[config.mk]
export PLATFORM = asap7
export DESIGN_NAME = mux16_rr_arbiter
export DESIGN_NICKNAME = d
export VERILOG_FILES = /design/src/rtl/mux16_rr_arbiter.sv
export SDC_FILE = /design/constraint.sdc
export NUM_CORES = 1
export LEC_CHECK = 0
export ABC_AREA = 0
export BUFFER_PORTS_ARGS = -buffer_cell BUFx3_ASAP7_75t_R
export CORE_MARGIN = 2.5
export CORE_UTILIZATION = 30
export CORNER = BC
export CTS_CLUSTER_SIZE = 14
export DETAILED_ROUTE_END_ITERATION = 8
export PLACE_DENSITY = 0.48
export SETUP_SLACK_MARGIN = 40.0
export SLEW_MARGIN = 10
export SYNTH_ARGS = -nofsm -noshare
export SYNTH_HDL_FRONTEND = slang
export SYNTH_SLANG_ARGS = --single-unit
[constraint.sdc]
# times in ps, capacitances in fF
create_clock -name clk -period 360 [get_ports clk]
set_input_delay 18 -clock clk [delete_from_list [all_inputs] [get_ports clk]]
set_output_delay 18 -clock clk [all_outputs]
set_load 2 [all_outputs]
[src/rtl/mux16_rr_arbiter.sv]
// 16-source round-robin arbiter driving a 16:1 bit mux, with bounded bursts
// and one idle arbitration cycle between consecutive grants.
module mux16_rr_arbiter #(
    parameter int MAX_BURST = 4
) (
    input  logic        clk,
    input  logic        rst_n,
    input  logic [15:0] req,
    input  logic [15:0] data_in,
    input  logic        out_ready,
    output logic [15:0] grant,
    output logic [3:0]  sel,
    output logic        out_valid,
    output logic        data_out,
    output logic        busy
);

    typedef enum logic {
        ST_IDLE  = 1'b0,
        ST_GRANT = 1'b1
    } state_t;

    localparam logic [3:0] BURST_LAST = 4'(MAX_BURST - 1);

    state_t      state_r;
    logic [3:0]  last_r;
    logic [3:0]  beat_cnt_r;
    logic [15:0] grant_r;
    logic [3:0]  sel_r;
    logic        busy_r;

    logic        any_req_s;
    logic [3:0]  pick_s;
    logic        sel_req_s;
    logic        beat_s;
    logic        burst_done_s;

    // First set bit of r scanning cyclically from start; lowest offset wins.
    function automatic logic [3:0] rr_pick(input logic [15:0] r, input logic [3:0] start);
        logic [3:0] idx;
        logic [3:0] pick;
        pick = 4'd0;
        for (int i = 15; i >= 0; i--) begin
            idx = start + 4'(i);
            if (r[idx]) begin
                pick = idx;
            end else begin
                pick = pick;
            end
        end
        return pick;
    endfunction

    // Arbitration and burst-termination decode.
    always_comb begin
        any_req_s    = 1'b0;
        pick_s       = 4'd0;
        sel_req_s    = 1'b0;
        beat_s       = 1'b0;
        burst_done_s = 1'b0;
        any_req_s    = (req != 16'd0);
        pick_s       = rr_pick(req, last_r + 4'd1);
        sel_req_s    = req[sel_r];
        if (state_r == ST_GRANT) begin
            beat_s       = sel_req_s && out_ready;
            burst_done_s = beat_s && (beat_cnt_r == BURST_LAST);
        end else begin
            beat_s       = 1'b0;
            burst_done_s = 1'b0;
        end
    end

    // Two-state FSM holding grant, select, burst counter and round-robin pointer.
    always_ff @(posedge clk or negedge rst_n) begin
        if (!rst_n) begin
            state_r    <= ST_IDLE;
            last_r     <= 4'd15;
            beat_cnt_r <= 4'd0;
            grant_r    <= 16'd0;
            sel_r      <= 4'd0;
            busy_r     <= 1'b0;
        end else begin
            case (state_r)
                ST_IDLE: begin
                    beat_cnt_r <= 4'd0;
                    if (any_req_s) begin
                        state_r <= ST_GRANT;
                        grant_r <= 16'd1 << pick_s;
                        sel_r   <= pick_s;
                        busy_r  <= 1'b1;
                    end else begin
                        state_r <= ST_IDLE;
                        grant_r <= 16'd0;
                        busy_r  <= 1'b0;
                    end
                end
                ST_GRANT: begin
                    // Exit on dropped request or on the final beat of the burst.
                    if (!sel_req_s || burst_done_s) begin
                        state_r    <= ST_IDLE;
                        last_r     <= sel_r;
                        grant_r    <= 16'd0;
                        beat_cnt_r <= 4'd0;
                        busy_r     <= 1'b0;
                    end else if (beat_s) begin
                        beat_cnt_r <= beat_cnt_r + 4'd1;
                    end else begin
                        beat_cnt_r <= beat_cnt_r;
                    end
                end
                default: begin
                    state_r    <= ST_IDLE;
                    grant_r    <= 16'd0;
                    beat_cnt_r <= 4'd0;
                    busy_r     <= 1'b0;
                end
            endcase
        end
    end

    // Beat valid and muxed data; both fall to zero immediately outside a grant.
    always_comb begin
        out_valid = 1'b0;
        data_out  = 1'b0;
        if (state_r == ST_GRANT) begin
            out_valid = sel_req_s;
            data_out  = data_in[sel_r];
        end else begin
            out_valid = 1'b0;
            data_out  = 1'b0;
        end
    end

    assign grant = grant_r;
    assign sel   = sel_r;
    assign busy  = busy_r;

endmodule

==> qor.yml, run 1 <==
status:
  status: "complete, no violations"
global_route:
  grt_pass1_wl_mm: 2.74
  grt_max_degree: 26
  grt_overflow: 0
  grt_pass1_vias: 5064
  grt_use_total_pct: 5.87
floorplan:
  num_rows: 50
  die_x_um: 19.0
  start_util_pct: 31.2
  fp.coreArea_um2: 187
  die-area_um2: 360
  io_pins: 58
  die_h_um: 19.0
drt:
  first_iter_violations: 193
  wirelength_mm: 1.81
  final_antenna_net_count: 0
  first_pass_iters: 4
  post_drt_wl_per_cell_um: 2.47
  avgViaCountPerCell: 7.61
  vias: 5579
  drc_errors: 0
setup_path:
  cp.required_ps: 387
  cp_data_arrival_time_ps: 359
  r2r-start: "last_r[0]"
  endpoint_kind: "register"
  ff2ff_path_depth: 13
  startpoint_type: "register"
  crit_type: "register to register"
  crit_path_max_fanout: 6
  r2r_slack_ps: 28
  r2r_end: "grant[8]"
timing:
  setup_slack_ps: 28.1
  setup_tns_ps: 0
  fmax_mhz: 3010
  period_needed_ps: 332
  slew_headroom_pct: 67.8
  hold_violations: 0
  fin_worst_skew_ps: 2.56
  period_share_pct: 92.2
  grt_setup_unrepaired: "true"
  timing.final.max_slew_violations: 0
  setup_viol: 0
  worst_slew_pin_slew_ps: 103
final_layout:
  layout-drive-gt1-share_pct: 44.2
  final_area_um2: 71.9
  final_cell_mix: "BUFx3, AO21x1, NAND2x1"
  layout.nets: 667
  layout_commonest_cell: "BUFx3"
  antenna_cells: 0
  postLayoutCoreUtil_pct: 38.4
  area_growth_pct: 22.9
placed_design:
  pre_cts_slack_ps: 16.1
  port_buffers: 57
  gp_congestion: 0.559
  hpwl_mm: 1.41
  placed_area_um2: 66.6
clocking:
  numCtsBuffers: 5
  htree_levels: 2
  clkTransAtPathRegs_ps: 15
  cts_tree: "done"
  cts_num_sinks: 30
  clk_latency_ps: 41
  clock-root-buffer: "BUFx4"
  clock_tree.buffer_depth: 2
synthesis:
  ys_seq_area_share_pct: 19.4
  synth_seq_cells: 30
  avgSynthCellArea_um2: 0.112
  async_reset_ff_share_pct: 100
  ys.flop_type: "DFFASRHQNx1"
  syn_inst: 521
  yosysUniqueCellTypes: 40
  syn_area_um2: 58.5
  ys_warn_count: 1
flow_run:
  maxCapViolCount: 0
worst_hold_path:
  hp-class: "input port to asynchronous set/reset pin"
worst max-delay path: stages (launching register included):
cell and delay [ps]:
DFFASRHQNx1 46, BUFx6f 20, BUFx12f 16, NAND2x1 8
OA211x2 29, OR4x1 31, AND2x2 21, OA211x2 29
AO22x2 21, OA211x2 23, AOI21x1 10, AO21x2 23
AND2x4 17, AO32x1 17
routing by layer:
| metal | global-route usage (%) | share of wire, % | wire length (µm) |
|---|---|---|---|
| M7 | 0 | 0 | 0 |
| M6 | 0 | 0 | 0 |
| M2 | 13.3 | 40 | 721 |
| M3 | 11.9 | 49 | 879 |
| M5 | 1.20 | 2.4 | 43 |
| M4 | 1.88 | 9.2 | 167 |
worst max path at each step:
stage | startpoint | endpoint | slack, ps | cells past startpoint
final | last_r[0] | grant[8] | 28 | 13
after global routing | last_r[0] | grant[3] | 22 | 13
after CTS | last_r[0] | grant[7] | 31 | 13
after detailed placement | last_r[0] | grant[9] | 16 | 12
after global placement | last_r[0] | grant[13] | 20 | 12
after floorplan | last_r[1] | grant[10] | 43 | 13
layout make-up:
cell class | count | area [µm²]
Sequential cell | 30 | 11.4
Clock buffer | 6 | 0.685
Fill cell | 1022 | 115
Multi-Input combinational cell | 418 | 43.8
Clock inverter | 2 | 0.146
Tap cell | 100 | 2.92
Tie cell | 30 | 1.31
Inverter | 48 | 2.13
Timing Repair Buffer | 99 | 9.58
sequential cells by signal, indices dropped and copies added (netlist names):
signal,cells
last_r,4
sel,4
state_r,1
busy,1
beat_cnt_r,4
grant,16
stage by stage:
step           hold WS (ps)  cells
2_1_floorplan         -7.79    550
4_1_cts                4.85    731
5_1_grt                6.10    733
3_5_place_dp           28.2    695
3_3_place_gp           27.8    695
6_report               6.10    733
synth_stat cells, types with 2 or more instances:
cell type,count,area share [%]
OR4x1,10,1.7
AND4x1,6,1.0
OR5x1,2,0.40
OR2x2,15,2.2
OAI21x1,10,2.0
AND2x2,26,3.9
NOR2x1,15,2.2
OA21x2,37,6.5
BUFx2,15,1.9
NAND2x1,53,7.9
AO21x1,60,9.0
INVx1,47,3.5
BUFx6f,3,0.75
AO22x1,6,1.3
OA222x2,2,0.60
DFFASRHQNx1,30,19
AO221x1,3,0.75
XNOR2x2,17,4.7
OA211x2,48,9.6
AOI21x1,9,1.8
AO21x2,2,0.35
AO32x1,18,3.6
BUFx3,5,0.75
AND3x1,18,2.7
OR3x1,49,7.3
repair_timing:
action / 4_1_cts / 5_1_grt
gates resized for setup: 30 / 11
setup endpoints to repair: 19 / 19
hold buffers: 5 / 0
pin swaps: 24 / 18
endpoints found under the hold margin: 31 / 0
setup buffers: 17 / 2
cloned: 6 / 0
logic make-up (layout without fill, tap and decap cells):
family	count (synthesis)	count (layout)	share of synthesized area, %
flops	30	30	19.4
xor+xnor	19	19	5.24
compound gates	201	202	37.3
buf+inv	73	155	7.63
other cells	1	30	0.0748
simple gates	197	197	30.3
Power of run 1 is left out: the tool's default activity adds up to more than one toggle a clock period on the data nets, which glitch-free logic cannot reach.
==> inputs of run 2 (changes only) <==
PLACE_DENSITY = 0.49   (was 0.48)
clock period = 270 ps   (was 360 ps; I/O delays follow)
==> run 2 against run 1 <==
The run now ends with negative setup slack unresolved. Setup slack worse by 87 ps. Global-route usage up 0.15 points. Non-clock buffer count up 86. Routed wire length up 5.0%. Cell count up 12%. Via count up 6.7%. Maximum frequency up 0.79%. First-iteration DRC count down 5.2%. Clock skew down 0.054 ps. Core utilization up 4.4 points. Final area up 11%.
==> qor.yml, run 2 (synthesis results as in run 1) <==
status:
  status: "complete, but fails checks"
  violations: "negative setup slack"
floorplan:
  die_h_um: 19.0
  fp.coreArea_um2: 187
  num_rows: 50
  start_util_pct: 31.2
  io_pins: 58
  die_x_um: 19.0
  die-area_um2: 360
setup_path:
  cp.required_ps: 298
  critPathMostFrequentCell: "OA211x2"
  startpoint_type: "register"
  slowest_delay_ps: 46
  cp_data_arrival_time_ps: 357
  crit_path_start: "last_r[0]"
  crit_family: "compound AO/OA/AOI/OAI gates"
  path_cells: "BUFx3 > BUFx6f > NAND2x1 > OA211x2 > OR3x1 > BUFx3 > OA21x2 > AO21x2 > AND4x1 > OA211x2 > OA211x2 > NOR2x1 > AND2x4 > AO32x1"
  r2r-start: "last_r[0]"
  crit_type: "register to register"
  crit_path_max_fanout: 6
  crit_slowest_cell: "DFFASRHQNx1"
  endpoint_kind: "register"
  cp.buffers_inverters: 3
timing:
  period_share_pct: 122
  fmax_mhz: 3040
  worst_slew_pin_slew_ps: 86.8
  timing.final.max_slew_violations: 0
  hold_violations: 0
  fin_worst_skew_ps: 2.51
  slew_headroom_pct: 72.9
  setup_viol: 20
  period_needed_ps: 329
  holdWs_ps: 3.71
  setup_slack_ps: -59.3
  grt_setup_unrepaired: "true"
final_layout:
  fillerInstances: 1007
  multi_input_area_um2: 43.9
  layout_commonest_cell: "BUFx3"
  largest_register_ffs: 16
  final_area_um2: 80.1
  layout-drive-gt1-share_pct: 50.7
  final_cell_mix: "BUFx3, AO21x1, NAND2x1"
  antenna_cells: 0
  ff_latch_area_um2: 11.4
  layout.nets: 754
  area_growth_pct: 36.9
  postLayoutCoreUtil_pct: 42.7
placed_design:
  gp_congestion: 0.570
  placed_area_um2: 75.1
  port_buffers: 57
  hpwl_mm: 1.51
clocking:
  cts_num_sinks: 30
  clock_tree.buffer_depth: 2
  clkTransAtPathRegs_ps: 15
  cts_tree: "done"
  numCtsBuffers: 5
  clock-root-buffer: "BUFx4"
  htree_levels: 2
  clk_latency_ps: 41
worst_hold_path:
  hp-class: "input port to asynchronous set/reset pin"
drt:
  final_antenna_net_count: 0
  first_iter_violations: 183
  avgViaCountPerCell: 7.26
  first_pass_iters: 6
  wirelength_mm: 1.90
  vias: 5954
  post_drt_wl_per_cell_um: 2.32
  drc_errors: 0
global_route:
  grt_overflow: 0
  grt_pass1_vias: 5206
  grt_pass1_wl_mm: 2.83
  grt_max_degree: 27
  grt_use_total_pct: 6.01
flow_run:
  maxCapViolCount: 0
## run 2: worst min-delay path: stages
cell and delay (ps):
BUFx2 10, BUFx2 11, BUFx2 12, BUFx3 16
## run 2: final timing paths
path,cells past startpoint,slack [ps],to
max,14,-59,grant[4]
min,4,4,last_r[2]
max reg2reg,14,-59,grant[4]
min reg2reg,2,47,grant[0]
max in group asynchronous,5,209,sel[0]
min in group clk,4,4,beat_cnt_r[0]
## run 2: area by class of cell
class                   count  area share (%)
clock buffers               7            1.15
clock inverters             1           0.109
inverters                  48            2.73
multi-input cells         419            54.8
flip-flops and latches     30            14.2
well taps                 100            3.64
tie cells                  30            1.64
repair buffers            185            21.7
## run 2: metal layers
| layer | share of wire (%) | GRT usage (%) | up-vias | wire, µm |
|---|---|---|---|---|
| M7 | 0 | 0 | - | 0 |
| M5 | 2.8 | 1.21 | 2 | 54 |
| M4 | 9.6 | 1.86 | 43 | 183 |
| M1 | - | - | 2272 | - |
| M2 | 39 | 14.2 | 3277 | 744 |
| M3 | 48 | 11.8 | 360 | 920 |
| M6 | 0 | 0 | 0 | 0 |
## run 2: what timing repair did
item / in CTS / in global routing
hold buffers: 5 / 0
resized for setup: 33 / 9
setup buffers: 10 / 5
gates cloned: 7 / 2
endpoints found under the hold margin: 31 / 0
pin swaps: 9 / 30
endpoints found under the setup margin: 25 / 31
## run 2: stage by stage
stage	setup slack, ps	cells	TNS (ps)
global route	-64.8	820	-1230
finish	-59.3	820	-1125
detailed placement	-55.7	783	-1046
CTS	-55.4	813	-1052
global placement	-54.0	783	-1024
floorplan	-40.4	550	-708
Power of run 2 is left out for the same reason.
==> inputs of run 3 (changes only) <==
==> constraint.sdc (replaced) <==
# times in ps, capacitances in fF
create_clock -name clk -period 270 [get_ports clk]
set_input_delay 27 -clock clk [delete_from_list [all_inputs] [get_ports clk]]
set_output_delay 27 -clock clk [all_outputs]
set_load 2 [all_outputs]
==> run 3 against run 2 <==
The flow still finishes with violations (negative setup slack). Final area down 2.5%. Setup slack improved by 0.20 ps. Worst hold slack worse by 3.3 ps. Die area stayed put. Non-clock buffer count down 17. Critical endpoint is now grant[5].
==> qor.yml, run 3 (synthesis results as in run 1) <==
status:
  status: "complete, but fails checks"
  violations: "negative setup slack"
timing:
  grt_setup_unrepaired: "true"
  slew_headroom_pct: 73.4
  period_needed_ps: 329
  holdWs_ps: 0.428
  timing.final.max_slew_violations: 0
  setup_slack_ps: -59.1
  setup_viol: 21
  worst_slew_pin_slew_ps: 85.1
  period_share_pct: 122
  hold_violations: 0
  fin_worst_skew_ps: 2.77
  setup_tns_ps: -1095
  fmax_mhz: 3040
final_layout:
  layout.nets: 737
  final_cell_mix: "BUFx3, AO21x1, NAND2x1"
  layout_commonest_cell: "BUFx3"
  final_area_um2: 78.1
  area_growth_pct: 33.6
  largest_register_ffs: 16
  layout-drive-gt1-share_pct: 48.9
  antenna_cells: 0
floorplan:
  fp.coreArea_um2: 187
  num_rows: 50
  die_h_um: 19.0
  io_pins: 58
  die-area_um2: 360
  start_util_pct: 31.2
  die_x_um: 19.0
drt:
  post_drt_wl_per_cell_um: 2.32
  first_iter_violations: 69
  vias: 5761
  wirelength_mm: 1.86
  avgViaCountPerCell: 7.17
  drc_errors: 0
  final_antenna_net_count: 0
  first_pass_iters: 3
  wl_m3_um: 932
  wl_m2_um: 731
  route.m4.wl_um: 151
placed_design:
  port_buffers: 57
  placed_area_um2: 75.0
  pre_cts_slack_ps: -57.0
  gp_congestion: 0.579
  hpwl_mm: 1.53
worst_hold_path:
  hp-class: "input port to asynchronous set/reset pin"
global_route:
  grt_max_degree: 31
  grt_pass1_wl_mm: 2.78
  grt_pass1_vias: 5156
  grt_use_total_pct: 5.93
  grt_overflow: 0
clocking:
  clk_latency_ps: 41
  clock-root-buffer: "BUFx4"
  clkTransAtPathRegs_ps: 17
  cts_tree: "done"
  htree_levels: 2
  cts_num_sinks: 30
  clock_tree.buffer_depth: 2
  numCtsBuffers: 5
setup_path:
  startpoint_type: "register"
  crit_type: "register to register"
  cp.required_ps: 307
  endpoint_kind: "register"
  cp_data_arrival_time_ps: 366
  r2r_slack_ps: -59
  crit_path_max_fanout: 8
flow_run:
  maxCapViolCount: 0
## run 3: timing repair
item | CTS | global route
endpoints found under the hold margin | 26 | 0
endpoints found under the setup margin | 25 | 30
gates cloned | 4 | 2
hold buffers | 1 | 0
pin swaps | 36 | 9
gates resized for setup | 19 | 7
setup buffers | 5 | 1
## run 3: final cells by class
type	instances	area, µm²
tie cells	30	1.31
repair buffers	168	16.0
multi-input cells	419	43.5
fillers	1001	109
inverters	48	2.19
clock inverters	2	0.146
flip-flops and latches	30	11.4
well taps	100	2.92
clock buffers	6	0.685
## run 3: final timing paths
| kind | start | end | cells past startpoint |
|---|---|---|---|
| max | last_r[0] | grant[5] | 13 |
| min | rst_n | grant[13] | 2 |
| max reg2reg | last_r[0] | grant[5] | 13 |
| min reg2reg | grant[5] | grant[5] | 2 |
| max in group asynchronous | rst_n | last_r[0] | 2 |
| min in group clk | out_ready | beat_cnt_r[0] | 3 |
## run 3: layer usage
metal  GRT usage, %  part of all wire (%)
M2             13.1                    39
M3             12.4                    50
M4             1.88                   8.1
M5             1.19                   2.6
M6                0                     0
M7                0                     0
## run 3: critical path, stage by stage (launching register included)
cell	delay (ps)
DFFASRHQNx1	43
BUFx6f	20
BUFx12f	15
OR3x2	29
AND2x4	17
OR3x1	24
AO21x1	20
OA21x2	18
AND2x4	17
OA21x2	18
XNOR2x1	14
AO32x1	31
OR2x2	27
AO32x1	25
## run 3: through the flow
| step | cells | util (%) |
|---|---|---|
| 6_report | 803 | 41.7 |
| 5_1_grt | 803 | 41.7 |
| 4_1_cts | 800 | 41.4 |
| 3_5_place_dp | 782 | 40.0 |
| 3_3_place_gp | 782 | 40.0 |
| 2_1_floorplan | 550 | - |
Power of run 3 is left out for the same reason.
